--- src/rtl/endp_reg_bank.sv ---
// Bank of CHANNELS left/right WIDTH-bit register pairs with set/xor/swap/clear-all ops.
// Optional ENDP_REG_BANK_PARITY_EN adds ltor_par and odd-parity SETB error reporting.
module endp_reg_bank #(
    parameter int unsigned WIDTH    = 8,
    parameter int unsigned CHANNELS = 4,
    localparam int unsigned CH_W    = (CHANNELS > 1) ? $clog2(CHANNELS) : 1
) (
    input  logic                      clk,
    input  logic                      reset,
    input  logic                      in_valid,
    output logic                      in_ready,
    input  logic [2:0]                inst,
    input  logic [CH_W-1:0]           ch,
    input  logic [WIDTH-1:0]          din,
    output logic [CHANNELS*WIDTH-1:0] q_l,
    output logic [CHANNELS*WIDTH-1:0] q_r,
    input  logic [CH_W-1:0]           rd_ch,
    output logic [WIDTH-1:0]          ltor_xor,
    output logic                      chg_valid,
    output logic [CH_W-1:0]           chg_ch,
    output logic                      err,
    output logic                      busy
`ifdef ENDP_REG_BANK_PARITY_EN
    ,
    output logic                      ltor_par
`endif
);

    localparam logic [2:0] OP_NOP    = 3'b000;
    localparam logic [2:0] OP_SETL   = 3'b001;
    localparam logic [2:0] OP_SETR   = 3'b010;
    localparam logic [2:0] OP_SETB   = 3'b011;
    localparam logic [2:0] OP_XORL   = 3'b100;
    localparam logic [2:0] OP_XORR   = 3'b101;
    localparam logic [2:0] OP_SWAP   = 3'b110;
    localparam logic [2:0] OP_CLRALL = 3'b111;

    typedef enum logic {IDLE = 1'b0, SWEEP = 1'b1} state_t;

    state_t            state_q, state_d;
    logic [CH_W-1:0]   idx_q, idx_d;
    logic [WIDTH-1:0]  l_q [CHANNELS];
    logic [WIDTH-1:0]  l_d [CHANNELS];
    logic [WIDTH-1:0]  r_q [CHANNELS];
    logic [WIDTH-1:0]  r_d [CHANNELS];
    logic [WIDTH-1:0]  ltor_xor_q, ltor_xor_d;
    logic              chg_valid_q, chg_valid_d;
    logic [CH_W-1:0]   chg_ch_q, chg_ch_d;
    logic              err_q, err_d;
    logic [WIDTH-1:0]  nl, nr;
    logic              ch_ok;

    assign ch_ok = 32'(ch) < CHANNELS;

    // Next-state: instruction decode in IDLE, one channel cleared per cycle in SWEEP.
    always_comb begin
        state_d     = state_q;
        idx_d       = idx_q;
        l_d         = l_q;
        r_d         = r_q;
        chg_valid_d = 1'b0;
        chg_ch_d    = chg_ch_q;
        err_d       = 1'b0;
        nl          = '0;
        nr          = '0;
        ltor_xor_d  = '0;

        for (int k = 0; k < int'(CHANNELS); k++) begin
            if (rd_ch == CH_W'(k)) ltor_xor_d = l_q[k] ^ r_q[k];
        end

        case (state_q)
            IDLE: begin
                if (in_valid) begin
                    if (inst == OP_CLRALL) begin
                        state_d = SWEEP;
                        idx_d   = '0;
                    end else if (inst != OP_NOP) begin
                        if (!ch_ok) err_d = 1'b1;
                        for (int k = 0; k < int'(CHANNELS); k++) begin
                            if (ch_ok && ch == CH_W'(k)) begin
                                nl = l_q[k];
                                nr = r_q[k];
                                case (inst)
                                    OP_SETL: nl = din;
                                    OP_SETR: nr = din;
                                    OP_SETB: begin nl = din; nr = din; end
                                    OP_XORL: nl = l_q[k] ^ din;
                                    OP_XORR: nr = r_q[k] ^ din;
                                    OP_SWAP: begin nl = r_q[k]; nr = l_q[k]; end
                                    default: ;
                                endcase
                                l_d[k]      = nl;
                                r_d[k]      = nr;
                                chg_valid_d = (nl ^ nr) != (l_q[k] ^ r_q[k]);
                                chg_ch_d    = ch;
                            end
                        end
`ifdef ENDP_REG_BANK_PARITY_EN
                        if (inst == OP_SETB && (^din)) err_d = 1'b1;
`endif
                    end
                end
            end
            SWEEP: begin
                for (int k = 0; k < int'(CHANNELS); k++) begin
                    if (idx_q == CH_W'(k)) begin
                        chg_valid_d = (l_q[k] ^ r_q[k]) != '0;
                        chg_ch_d    = idx_q;
                        l_d[k]      = '0;
                        r_d[k]      = '0;
                    end
                end
                if (32'(idx_q) == CHANNELS - 1) begin
                    state_d = IDLE;
                    idx_d   = '0;
                end else begin
                    idx_d = idx_q + CH_W'(1);
                end
            end
        endcase
    end

    always_ff @(posedge clk or negedge reset) begin
        if (!reset) begin
            state_q     <= IDLE;
            idx_q       <= '0;
            ltor_xor_q  <= '0;
            chg_valid_q <= 1'b0;
            chg_ch_q    <= '0;
            err_q       <= 1'b0;
            for (int k = 0; k < int'(CHANNELS); k++) begin
                l_q[k] <= '0;
                r_q[k] <= '0;
            end
        end else begin
            state_q     <= state_d;
            idx_q       <= idx_d;
            ltor_xor_q  <= ltor_xor_d;
            chg_valid_q <= chg_valid_d;
            chg_ch_q    <= chg_ch_d;
            err_q       <= err_d;
            l_q         <= l_d;
            r_q         <= r_d;
        end
    end

`ifdef ENDP_REG_BANK_PARITY_EN
    logic ltor_par_q;
    always_ff @(posedge clk or negedge reset) begin
        if (!reset) ltor_par_q <= 1'b0;
        else        ltor_par_q <= ^ltor_xor_d;
    end
    assign ltor_par = ltor_par_q;
`endif

    always_comb begin
        q_l = '0;
        q_r = '0;
        for (int k = 0; k < int'(CHANNELS); k++) begin
            q_l[k*WIDTH +: WIDTH] = l_q[k];
            q_r[k*WIDTH +: WIDTH] = r_q[k];
        end
    end

    assign in_ready  = (state_q == IDLE);
    assign busy      = (state_q == SWEEP);
    assign ltor_xor  = ltor_xor_q;
    assign chg_valid = chg_valid_q;
    assign chg_ch    = chg_ch_q;
    assign err       = err_q;

endmodule

--- config.mk ---
export PLATFORM = ihp-sg13g2
export DESIGN_NAME = endp_reg_bank
export DESIGN_NICKNAME = d
export VERILOG_FILES = /design/src/rtl/endp_reg_bank.sv
export SDC_FILE = /design/constraint.sdc
export NUM_CORES = 1
export LEC_CHECK = 0
export BUFFER_PORTS_ARGS = -buffer_cell sg13g2_buf_4
export CAP_MARGIN = 40
export CORE_UTILIZATION = 66
export DETAILED_ROUTE_END_ITERATION = 7
export PLACE_DENSITY = 0.95
export SETUP_SLACK_MARGIN = 0.1
export SYNTH_ARGS = -nofsm -noshare
export SYNTH_HDL_FRONTEND = slang
export SYNTH_SLANG_ARGS = --single-unit
export TNS_END_PERCENT = 10
--- constraint.sdc ---
create_clock -name clk -period 4.5 [get_ports clk]
set_input_delay 0.9 -clock clk [delete_from_list [all_inputs] [get_ports clk]]
set_output_delay 0.9 -clock clk [all_outputs]
set_load 0.01 [all_outputs]
== Word level (Yosys, flattened, before mapping) ==
Cells that the tools add are included.

* Flip-flop bits (word level): 78
* Bits in latches: 0
* Memory bits (writable): 0
* Memory bits (read-only): 0
* Bits of input ports: 18
* Output and inout port bits: 78
* Logic and storage cells: 185
* Memories kept: 0

* Add/subtract/negate cells: 1
* $mul: 0
* Div/mod/pow operators: 0
* Order comparisons: 0
* Eq/ne operators: 34
* Shift operators: 0
* Mux-type cells: 104
* Bitwise operators: 17
* Reductions and logical operators: 16

{| class="wikitable"
|+ Operators with widths
! cell !! number
|-
| $mux W8 || 56
|-
| $mux W32 || 6
|-
| $pmux W8 S3 || 8
|-
| $pmux W32 S2 || 2
|-
| $xor A8 B8 Y8 || 16
|-
| $ne A8 B8 Y1 || 4
|-
| $reduce_bool A8 Y1 || 4
|-
| $mux W2 || 14
|-
| $reduce_and A5 Y1 || 5
|-
| $ne A2 B1 Y1 const B || 10
|-
| $mux W1 || 14
|-
| $eq A2 B2 Y1 const B || 6
|-
| $eq A3 B3 Y1 const B || 4
|-
| $ne A5 B1 Y1 const B || 2
|-
| $pmux W2 S2 || 2
|-
| $eq A2 B1 Y1 const B || 3
|-
| $eq A3 B2 Y1 const B || 2
|-
| $logic_not A2 Y1 || 3
|-
| $ne A2 B2 Y1 const B || 2
|-
| $pmux W1 S2 || 2
|-
| $reduce_or A2 Y1 || 2
|-
| $eq A3 B1 Y1 const B || 1
|-
| $reduce_bool A3 Y1 || 1
|-
| $add A2 B1 Y2 const B || 1
|-
| other kinds (2) || 2
|}

== Logic depth before layout (Yosys ltp) ==
Gate-level depths: netlist of run 1.

* Word-level depth: 18
* Gate-level depth with buffers: 12
* Mapped depth without buffers: 8

== Worst setup path after synthesis of run 1 ==
Ideal clock, no wire load.

* Path type: input to register
* Start: in inst[0]
* End: reg chg_valid_q (netlist: chg_valid)
* Library setup time: 0.121 ns
* Arrival: 1.920 ns
* Data required time: 4.379 ns
* Setup slack: 2.459 ns
* Cell stages on the path: 10
* Buffers on the path: 3
* Path through: buf_8 > buf_8 > buf_2 > o21ai_1 > xor2_1 > nor4_1 > a22oi_1 > a221oi_1 > nor4_1 > or3_1

* Word-level cells in the longest chain between the ends: 18
* Elaborated cells between the ends (all ways): 74
* Classes of those cells: 11 x eq/ne; 56 x mux; 4 x bitwise; 3 x reduce/logical

{| class="wikitable"
|+ Ends and longest elaborated chain
! element !! line !! text
|-
| start: declaration || 12 || <nowiki>input logic [2:0] inst,</nowiki>
|-
| $eq A3 B2 Y1 / $eq A3 B1 Y1 (equally long branches) || 84 || <nowiki>case (inst)</nowiki>
|-
| $reduce_or A2 Y1 (no line) || -- ||
|-
| $pmux W8 S3 || 84 ||
|-
| $mux W8 || 81 || <nowiki>if (ch_ok && ch == CH_W'(k)) begin</nowiki>
|-
| $mux W8 || 78 || <nowiki>end else if (inst != OP_NOP) begin</nowiki>
|-
| $mux W8 || 75 || <nowiki>if (inst == OP_CLRALL) begin</nowiki>
|-
| $mux W8 || 74 || <nowiki>if (in_valid) begin</nowiki>
|-
| $mux W8 || 72 || <nowiki>case (state_q)</nowiki>
|-
| $xor A8 B8 Y8 || 95 || <nowiki>chg_valid_d = (nl ^ nr) != (l_q[k] ^ r_q[k]);</nowiki>
|-
| $ne A8 B8 Y1 || 95 ||
|-
| $mux W1 (4 in a row) || 81 ||
|-
| $mux W1 || 78 ||
|-
| $mux W1 * || 75 ||
|-
| $mux W1 * || 74 ||
|-
| $pmux W1 S2 * || 72 ||
|-
| named net chg_valid_d || 47 || <nowiki>logic chg_valid_q, chg_valid_d;</nowiki>
|-
| end signal: assignment || 140 || <nowiki>chg_valid_q <= chg_valid_d;</nowiki>
|-
| end: declaration || 47 ||
|}

Mark *: on every way through the listed nets, which the timed path passes. The rest lies on a longest branch. The select of a mux whose other input is x is not followed.
A chain may end at the register's enable or synchronous reset.

== Worst setup path after layout of run 1 ==
* Start: in inst[0]
* End: reg r_q, in the netlist q_r[7]

* Word-level cells in the longest chain between the ends: 13
* Elaborated cells between the ends (all ways): 21
* Classes of those cells: 7 x eq/ne; 11 x mux; 3 x reduce/logical

{| class="wikitable"
|+ Ends and longest elaborated chain
! element !! line !! text
|-
| $eq A3 B2 Y1 || 84 ||
|-
| $reduce_or A2 Y1 (no line) || -- ||
|-
| $pmux W8 S3 || 84 ||
|-
| $mux W8 || 81 ||
|-
| $mux W8 || 78 ||
|-
| $mux W8 || 75 ||
|-
| $mux W8 || 74 ||
|-
| $mux W8 || 72 ||
|-
| $mux W8 || 81 ||
|-
| $mux W32 || 78 ||
|-
| $mux W32 || 75 ||
|-
| $mux W32 || 74 ||
|-
| $pmux W32 S2 || 72 ||
|-
| end signal: assignment || 144 || <nowiki>r_q <= r_d;</nowiki>
|-
| end: declaration || 44 || <nowiki>logic [WIDTH-1:0] r_q [CHANNELS];</nowiki>
|}

Several ways; a longest one is shown, not always the timed one. The select of a mux whose other input is x is not followed.

==> flow_metrics.tcl, run 1 <==
set metrics [dict create \
    outcome "complete, but fails checks" \
    failed_checks "max-fanout violations" \
    vias 9850 \
    grt_overflow_total 0 \
    cts_setup_buffers 0 \
    cp-end-kind "flop" \
    cts_tree "built" \
    routed-wl-metal3_mm 17.8 \
    worstHoldStart "q_l[14]$_DFFE_PN0P_" \
    drc 0 \
    nNetsFinal 1347 \
    fin_crit_ps 2590 \
    power_leakage_uw 0.412 \
    hold_viol_final 0 \
    synth_ff_type "dfrbpq_1" \
    drtPass1Iterations 5 \
    critical_path_required_ps 4660 \
    rows 38 \
    cpPeakStageDelay_ps 190 \
    dpl.hpwl_mm 31.2 \
    die_w_um 183 \
    setup_viol 0 \
    clock-skew-final_ps 19.4 \
    drt_wl_total_mm 40.5 \
    grtUsageTotal 0.160 \
    layout-drive-gt1-share 0.0926 \
    slowest_stage "buf_1" \
    pin_count 96 \
    drt-metal2-wl_mm 16.4 \
    syn_avg_cell_area_um2 12.0 \
    grt_max_degree 17 \
    cp-endpoint "q_r[7]$_DFFE_PN0P_" \
    yosysWarnings 1 \
    route.top_layer_used "Metal5" \
    final_util 0.774 \
    critPathMaxFanout 8 \
    whs_ps 308 \
    dieArea_um2 33600 \
    r2r_cells 6 \
    via_per_inst 7.41 \
    cp_cell_sequence "buf_4, buf_1, buf_1, buf_1, buf_1, buf_1, buf_1, or2_1, a21o_1, nand3_1, o21ai_1, nand2_1, nor2_1, nor2_1, a21oi_1" \
    worstHoldPathType "flop to flop" \
    yosysSeqAreaShare 0.263 \
    reg2reg_setup_slack_ps 2680 \
    clkTransAtPathRegs_ps 30 \
    pwr_density_cell_nw_per_um2 261 \
    ctsHtreeMaxLevel 4 \
    netlist_instances 1214 \
    die_h_um 183 \
    area_growth_pct 13.1 \
    worst-setup-path-type "input pin to flop" \
    synth-seq-cells 78 \
    ys_types 36 \
    drtIter0Drc 1224 \
    grt_pass1_wl_mm 62.0 \
    nWellTaps 0 \
    reg2reg_from "busy$_DFF_PN0_" \
    tightest_slew_ps 644 \
    rsz0062_at_grt "false" \
    cts.sinks 78 \
    drv_slew 0 \
    cts-root-buf "buf_8" \
    insertion_delay_ps 310 \
    synthesis.area_um2 14500 \
    cap_violations 0 \
    start_util 0.684 \
    fmax_ghz 0.387 \
    grt_antenna_before_repair 0 \
    cts-hold-fix-buffers 0 \
    critPathArrivalTime_ps 2740 \
    wl_per_cell_um 30.5 \
    post-route-period-util 0.574 \
    gp_congestion 0.678 \
    cp-startpoint "inst[0]" \
    syn_nets 1232 \
    tns_ps 0 \
    start_kind "input pin" \
    clock_path_buffers 2 \
    ir_drop_mv 9.19 \
    wl_metal4_mm 5.80 \
    first_global_vias 8952 \
    timing.rr.end "q_r[7]$_DFFE_PN0P_" \
    drt.antenna.violating_nets 0 \
    slew_headroom 0.743 \
    diodes 0 \
    core_um2 21200 \
    drv_fanout 1 \
    cts.repair.resized 0 \
    cts-buffers-inserted 17 \
    timing.critical_path.mode_cell "buf_1" \
    port_buffers 94 \
]
-- how the worst min path moves through the flow --
stage	end	slack, ps	cells past startpoint
global route	q_l[14]$_DFFE_PN0P_	310	2
global placement	q_l[14]$_DFFE_PN0P_	290	2
detailed placement	q_l[14]$_DFFE_PN0P_	300	2
finish	q_l[14]$_DFFE_PN0P_	310	2
floorplan	q_l[6]$_DFFE_PN0P_	320	2
CTS	q_l[14]$_DFFE_PN0P_	300	2
-- through the flow --
stage	setup WS [ps]	instance area, µm²	instances	power, µW
finish	1910	16400	1329	4300
floorplan	2460	14500	1214	2760
global placement	1800	15700	1310	3400
CTS	2010	16400	1329	4250
global route	1810	16400	1329	4500
detailed placement	1720	15700	1310	3460
-- critical path, delay by kind of cell --
| kind | cells | cell delay, ps |
|---|---|---|
| buffers and inverters | 7 | 1110 |
| AO/OA/AOI/OAI | 3 | 240 |
| AND/OR/NAND/NOR | 5 | 450 |
-- report_power, final --
part / total, µW / switching [µW] / internal (µW)
Combinational: 1920 / 1070 / 858
Sequential: 1600 / 263 / 1340
Clock: 772 / 238 / 534
Total: 4300 / 1570 / 2730
-- sequential cells by signal, summed over array words and instances, names as in the netlist --
name / flops
chg_valid: 1
busy: 1
ltor_xor: 8
chg_ch: 2
q_r: 32
idx_q: 2
q_l: 32
-- layer usage --
layer,track usage,up-vias
Metal1,-,4441
Metal2,0.391,4395
Metal3,0.244,957
Metal4,0.0192,57
Metal5,0.00241,-
-- cell usage in the layout (no fill, tap or decap), types with 2 or more instances in the layout --
master    Yosys  layout
o21ai_1     203     203
buf_1        99     160
nand2_1     124     124
a21oi_1     110     110
buf_4         6      94
nor2_1       79      79
dfrbpq_1     78      78
nand2b_1     63      63
nand3_1      57      57
inv_1        53      55
a22oi_1      46      46
a221oi_1     40      40
xor2_1       35      35
xnor2_1      30      30
or2_1        29      29
a21o_1       18      18
nor2b_1      17      17
buf_16        1      16
and2_1       14      14
nor4_1       13      13
mux2_1        7       7
nor3_1        6       6
nand4_1       6       6
or3_1         6       6
mux4_1        4       4
nand3b_1      4       4
a21oi_2       3       3
inv_2         2       2
nor2_2        2       2
nand2_2       2       2
nor3_2        2       2
-- cell usage after synthesis (4+ instances only) --
cell type | n | area share
a21o_1 | 18 | 0.016
a21oi_1 | 110 | 0.069
a221oi_1 | 40 | 0.040
a22oi_1 | 46 | 0.034
and2_1 | 14 | 0.0087
buf_1 | 99 | 0.049
buf_2 | 48 | 0.030
buf_4 | 6 | 0.0060
buf_8 | 4 | 0.0065
dfrbpq_1 | 78 | 0.26
inv_1 | 53 | 0.020
mux2_1 | 7 | 0.0087
mux4_1 | 4 | 0.010
nand2_1 | 124 | 0.062
nand2b_1 | 63 | 0.039
nand3_1 | 57 | 0.036
nand3b_1 | 4 | 0.0035
nand4_1 | 6 | 0.0045
nor2_1 | 79 | 0.039
nor2b_1 | 17 | 0.011
nor3_1 | 6 | 0.0037
nor4_1 | 13 | 0.0097
o21ai_1 | 203 | 0.13
or2_1 | 29 | 0.018
or3_1 | 6 | 0.0052
xnor2_1 | 30 | 0.030
xor2_1 | 35 | 0.035
-- logic make-up after synthesis --
logic type / count (synthesis) / synth area share
compound gates: 420 / 0.289
xor+xnor: 65 / 0.0650
simple gates: 426 / 0.248
other cells: 1 / 0.000500
buf+inv: 213 / 0.116
flops: 78 / 0.263
mux: 11 / 0.0192
-- final cells by class --
class,instances,area (µm²)
Timing Repair Buffer,254,2530
Tie cell,1,7.26
Multi-Input combinational cell,922,9010
Clock buffer,17,749
Clock inverter,2,10.9
Fill cell,979,4810
Inverter,55,303
Sequential cell,78,3820
Power figures use the tool's default switching activity.
==> run 2, diff against run 1 <==
CORE_UTILIZATION = 56   (was 66)
PLACE_DENSITY = 0.89   (was 0.95)
clock period = 2.1 ns   (was 4.5 ns; I/O delays follow)
==> run 2 against run 1 <==
  * The flow still finishes with violations (max-fanout violations)
  * Clock skew shrank 11 ps
  * Via count shrank 0.17%
  * Final cell count grew 1.6%
  * Sequential cell count is the same
  * Setup slack lost 1500 ps
  * Non-clock buffer count grew 21
  * Sequential share of layout area shrank 0.27 points
  * Critical path depth shrank 4
  * Clock power grew 110%
  * Hold slack gained 26 ps
  * Sequential power grew 120%
  * Clock-buffer cell count is the same
  * Largest cell class unchanged
==> flow_metrics.tcl, run 2 (synthesis gave the netlist of run 1 again) <==
set metrics [dict create \
    slowest_stage "buf_1" \
    clkTransAtPathRegs_ps 30 \
    slew_headroom 0.752 \
    critPathMaxFanout 8 \
    grt_overflow_total 0 \
    die_h_um 196 \
    layout-drive-gt1-share 0.0993 \
    pin_count 96 \
    start_util 0.571 \
    drv_slew 0 \
    cpPeakStageDelay_ps 190 \
    failed_checks "max-fanout violations" \
    clock-skew-final_ps 8.79 \
    grtUsageTotal 0.142 \
    dieArea_um2 38400 \
    gp_congestion 0.637 \
    fmax_ghz 0.579 \
    worstHoldPathType "flop to flop" \
    hold_viol_final 0 \
    grt_antenna_before_repair 0 \
    via_per_inst 7.28 \
    dpl.hpwl_mm 32.9 \
    cap_violations 0 \
    worst-setup-path-type "input pin to flop" \
    pwr_density_cell_nw_per_um2 556 \
    final_cell_mix "o21ai_1 (203), buf_1 (170), nand2_1 (124), a21oi_1 (110), buf_4 (95)" \
    p_int_uw 5870 \
    clkPwrFrac 0.178 \
    nWellTaps 0 \
    final_cell_count_no_fill 1350 \
    timing.critical_path.mode_cell "buf_1" \
    first_global_vias 9032 \
    grt_max_degree 17 \
    power_frac_comb 0.444 \
    tns_ps 0 \
    switching_share 0.365 \
    start_kind "input pin" \
    insertion_delay_ps 310 \
    cp-end-kind "flop" \
    wl_per_cell_um 30.7 \
    drtIter0Drc 1236 \
    num-fill-cells 1332 \
    cts.repair.resized 0 \
    rows 42 \
    drt.antenna.violating_nets 0 \
    die_w_um 196 \
    core_um2 25500 \
    drt_wl_total_mm 41.4 \
    cts-hold-fix-buffers 0 \
    cts_setup_buffers 0 \
    diodes 0 \
    wl_metal4_mm 5.71 \
    grt_pass1_wl_mm 63.2 \
    drtPass1Iterations 5 \
    drc 0 \
    whs_ps 334 \
    p_sw_uw 3370 \
    nNetsFinal 1368 \
    cts-root-buf "buf_8" \
    ir_drop_mv 14.9 \
    vias 9833 \
    cts-buffers-inserted 17 \
    critical_path_required_ps 2260 \
    final_common_cell "o21ai_1" \
    power_leakage_uw 0.656 \
    port_buffers 94 \
    cts.sinks 78 \
    fin_crit_ps 1730 \
    drt-metal2-wl_mm 17.1 \
    critPathArrivalTime_ps 1880 \
    routed-wl-metal3_mm 18.3 \
    cp_cell_sequence "buf_4, buf_2, buf_1, buf_2, buf_1, buf_1, or2_1, nand3_1, o21ai_1, a221oi_1, o21ai_1" \
    drv_fanout 1 \
    pwr-share-seq 0.378 \
    outcome "complete, but fails checks" \
    crit_buf_inv 6 \
    tightest_slew_ps 622 \
    setup_viol 0 \
    post-route-period-util 0.822 \
    clock_path_buffers 2 \
    rsz0062_at_grt "false" \
    ctsHtreeMaxLevel 4 \
    cp_top_family "buffers and inverters" \
    cts_tree "built" \
    area_growth_pct 14.4 \
    placedCellCount 1331 \
]
[run 2: cell count changes in the layout (fill, tap and decap cells not counted)]
cell   change
buf_8      +1
buf_4      +1
buf_1     +10
buf_2      +9
[run 2: worst paths after layout]
check	start	to	slack, ps	cells after the start
worst max-delay path	inst[0]	q_r[9]$_DFFE_PN0P_	370	11
worst min-delay path	q_r[12]$_DFFE_PN0P_	q_r[12]$_DFFE_PN0P_	330	2
worst max register to register	q_r[9]$_DFFE_PN0P_	chg_valid$_DFF_PN0_	420	9
worst min register to register	q_r[12]$_DFFE_PN0P_	q_r[12]$_DFFE_PN0P_	330	2
max in group asynchronous	reset	q_l[13]$_DFFE_PN0P_	1240	3
min in group asynchronous	reset	q_l[29]$_DFFE_PN0P_	340	1
[run 2: layout make-up]
class                      instances  area, µm²  area share
tie                                1       7.26    0.000437
multi-input combinational        922       9010       0.542
clock inverter                     2       10.9    0.000655
sequential                        78       3820       0.230
inverter                          55        303      0.0182
timing repair buffer             275       2720       0.164
clock buffer                      17        749      0.0451
[run 2: worst register-to-register path, delay by kind of cell (launching register included)]
kind | cells | stage delay (ps)
simple gates | 4 | 610
compound gates | 2 | 220
flops | 1 | 210
buf+inv | 1 | 190
xor+xnor | 1 | 190
mux | 1 | 120
[run 2: power groups by stage]
stage                     sequential, µW  clock (µW)  combinational [µW]
after CTS                           3480        1660                4010
after global placement              3470           0                3900
after global routing                3560        1710                4420
after detailed placement            3490           0                3990
after floorplan                     3140           0                2770
final                               3490        1640                4100
[run 2: metrics by stage]
step / total power [µW] / util / instance area [µm²] / setup slack (ps)
floorplan: 5910 / - / 14500 / 539
global placement: 7370 / 0.623 / 15900 / 204
detailed placement: 7480 / 0.623 / 15900 / 143
CTS: 9150 / 0.653 / 16600 / 431
global route: 9690 / 0.653 / 16600 / 286
finish: 9240 / 0.653 / 16600 / 374
[run 2: layer usage]
metal | up-vias | GRT usage | part of all wire
Metal1 | 4489 | - | -
Metal2 | 4427 | 0.340 | 0.41
Metal3 | 861 | 0.220 | 0.44
Metal4 | 56 | 0.0243 | 0.14
Metal5 | - | 0 | 0.0074
==> run 3, diff against run 2 <==
clock period = 1.5 ns   (was 2.1 ns; I/O delays follow)
==> run 3 against run 2 <==
  * The run still ends with max-fanout violations unresolved
  * Register-to-register slack got worse by 330 ps
  * Via count rose by 7.8%
  * Final area rose by 10%
  * Critical path type is now flop to flop
==> flow_metrics.tcl, run 3 (synthesis gave the netlist of run 1 again) <==
set metrics [dict create \
    whs_ps 231 \
    outcome "complete, but fails checks" \
    rows 42 \
    gp_congestion 0.672 \
    grt_overflow_total 0 \
    hold_viol_final 0 \
    nNetsFinal 1521 \
    layout-drive-gt1-share 0.140 \
    worst-setup-path-type "flop to flop" \
    drt.antenna.violating_nets 0 \
    fin_ws_ps 91.7 \
    num-fill-cells 1188 \
    critPathArrivalTime_ps 1600 \
    grt_pass1_wl_mm 66.8 \
    slew_headroom 0.863 \
    port_buffers 94 \
    insertion_delay_ps 300 \
    power_leakage_uw 0.596 \
    vias 10601 \
    area_growth_pct 25.9 \
    drv_slew 0 \
    drv_fanout 1 \
    cts-root-buf "buf_8" \
    dieArea_um2 38400 \
    wl_per_cell_um 29.5 \
    grt_antenna_before_repair 0 \
    final_common_cell "buf_1" \
    fin_crit_ps 1410 \
    cp-end-kind "flop" \
    ir_drop_mv 14.2 \
    cts_tree "built" \
    drtPass1Iterations 6 \
    dpl.hpwl_mm 35.7 \
    cts-hold-fix-buffers 0 \
    post-route-period-util 0.939 \
    die_h_um 196 \
    diodes 0 \
    placedCellCount 1482 \
    clock_path_buffers 2 \
    core_um2 25500 \
    critical_path_required_ps 1690 \
    final_cell_mix "buf_1 (262), o21ai_1 (203), nand2_1 (124), a21oi_1 (110), buf_4 (102)" \
    pwr_density_cell_nw_per_um2 742 \
    cts-buffers-inserted 17 \
    clkTransAtPathRegs_ps 30 \
    die_w_um 196 \
    tightest_slew_ps 343 \
    ctsHtreeMaxLevel 4 \
    setup_viol 0 \
    cap_violations 0 \
    critPathMaxFanout 5 \
    start_util 0.571 \
    nWellTaps 0 \
    grt_max_degree 17 \
    drtIter0Drc 1237 \
    first_global_vias 9588 \
    worstHoldPathType "input pin to flop" \
    rsz0062_at_grt "true" \
    via_per_inst 7.05 \
    drt_wl_total_mm 44.4 \
    start_kind "flop" \
    fmax_ghz 0.710 \
    grtUsageTotal 0.151 \
    final_cell_count_no_fill 1503 \
    final_util 0.718 \
    cts.sinks 78 \
    clock-skew-final_ps 5.50 \
    pre_cts_slack_ps -140 \
    drc 0 \
    pin_count 96 \
    failed_checks "max-fanout violations" \
]
[run 3: where the power goes]
part           internal, µW  switching, µW
Sequential             4030            785
Clock                  1600            721
Combinational          2970           3470
[run 3: layout make-up]
type	instances	area, µm²	share of cell area
repair buffers	428	4310	0.236
clock inverters	2	10.9	0.000595
inverters	55	303	0.0166
clock buffers	17	749	0.0410
flip-flops and latches	78	3840	0.210
tie cells	1	7.26	0.000397
multi-input cells	922	9070	0.496
[run 3: final timing paths]
path | startpoint | end | slack [ps] | cells after the start
min | rd_ch[0] | ltor_xor[7]$_DFF_PN0_ | 230 | 2
max in group asynchronous | reset | idx_q[1]$_DFFE_PN0P_ | 810 | 3
max | q_l[5]$_DFFE_PN0P_ | chg_valid$_DFF_PN0_ | 90 | 7
max reg2reg | q_l[5]$_DFFE_PN0P_ | chg_valid$_DFF_PN0_ | 90 | 7
min reg2reg | q_l[6]$_DFFE_PN0P_ | q_l[6]$_DFFE_PN0P_ | 340 | 2
min in group asynchronous | reset | q_l[29]$_DFFE_PN0P_ | 250 | 1
[run 3: repair_timing]
item / 4_1_cts / 5_1_grt
setup buffers: 0 / 2
gates resized for setup: 2 / 11
pin swaps: 1 / 6
setup endpoints to repair: 1 / 2
[run 3: metal layers]
metal | global-route usage | vias up | routed length, µm
Metal1 | - | 4812 | -
Metal3 | 0.226 | 1001 | 18900
Metal4 | 0.0254 | 56 | 6410
Metal2 | 0.370 | 4732 | 18600
Metal5 | 0.00109 | - | 400
[run 3: per-stage QoR]
step           total power [µW]  TNS, ps  instance area (µm²)
5_1_grt                   14200        0                18300
2_1_floorplan              8290        0                14600
3_3_place_gp              10800     -267                17500
3_5_place_dp              11000    -1410                17500
4_1_cts                   13400        0                18200
6_report                  13600        0                18300
[run 3: critical path: stages, from the launching register on]
cell and delay [ps]:
dfrbpq_1 240, nand2b_1 120, nand3_1 140, a221oi_1 190, nand4_1 190, o21ai_1 150, a21oi_1 110, or3_1 160
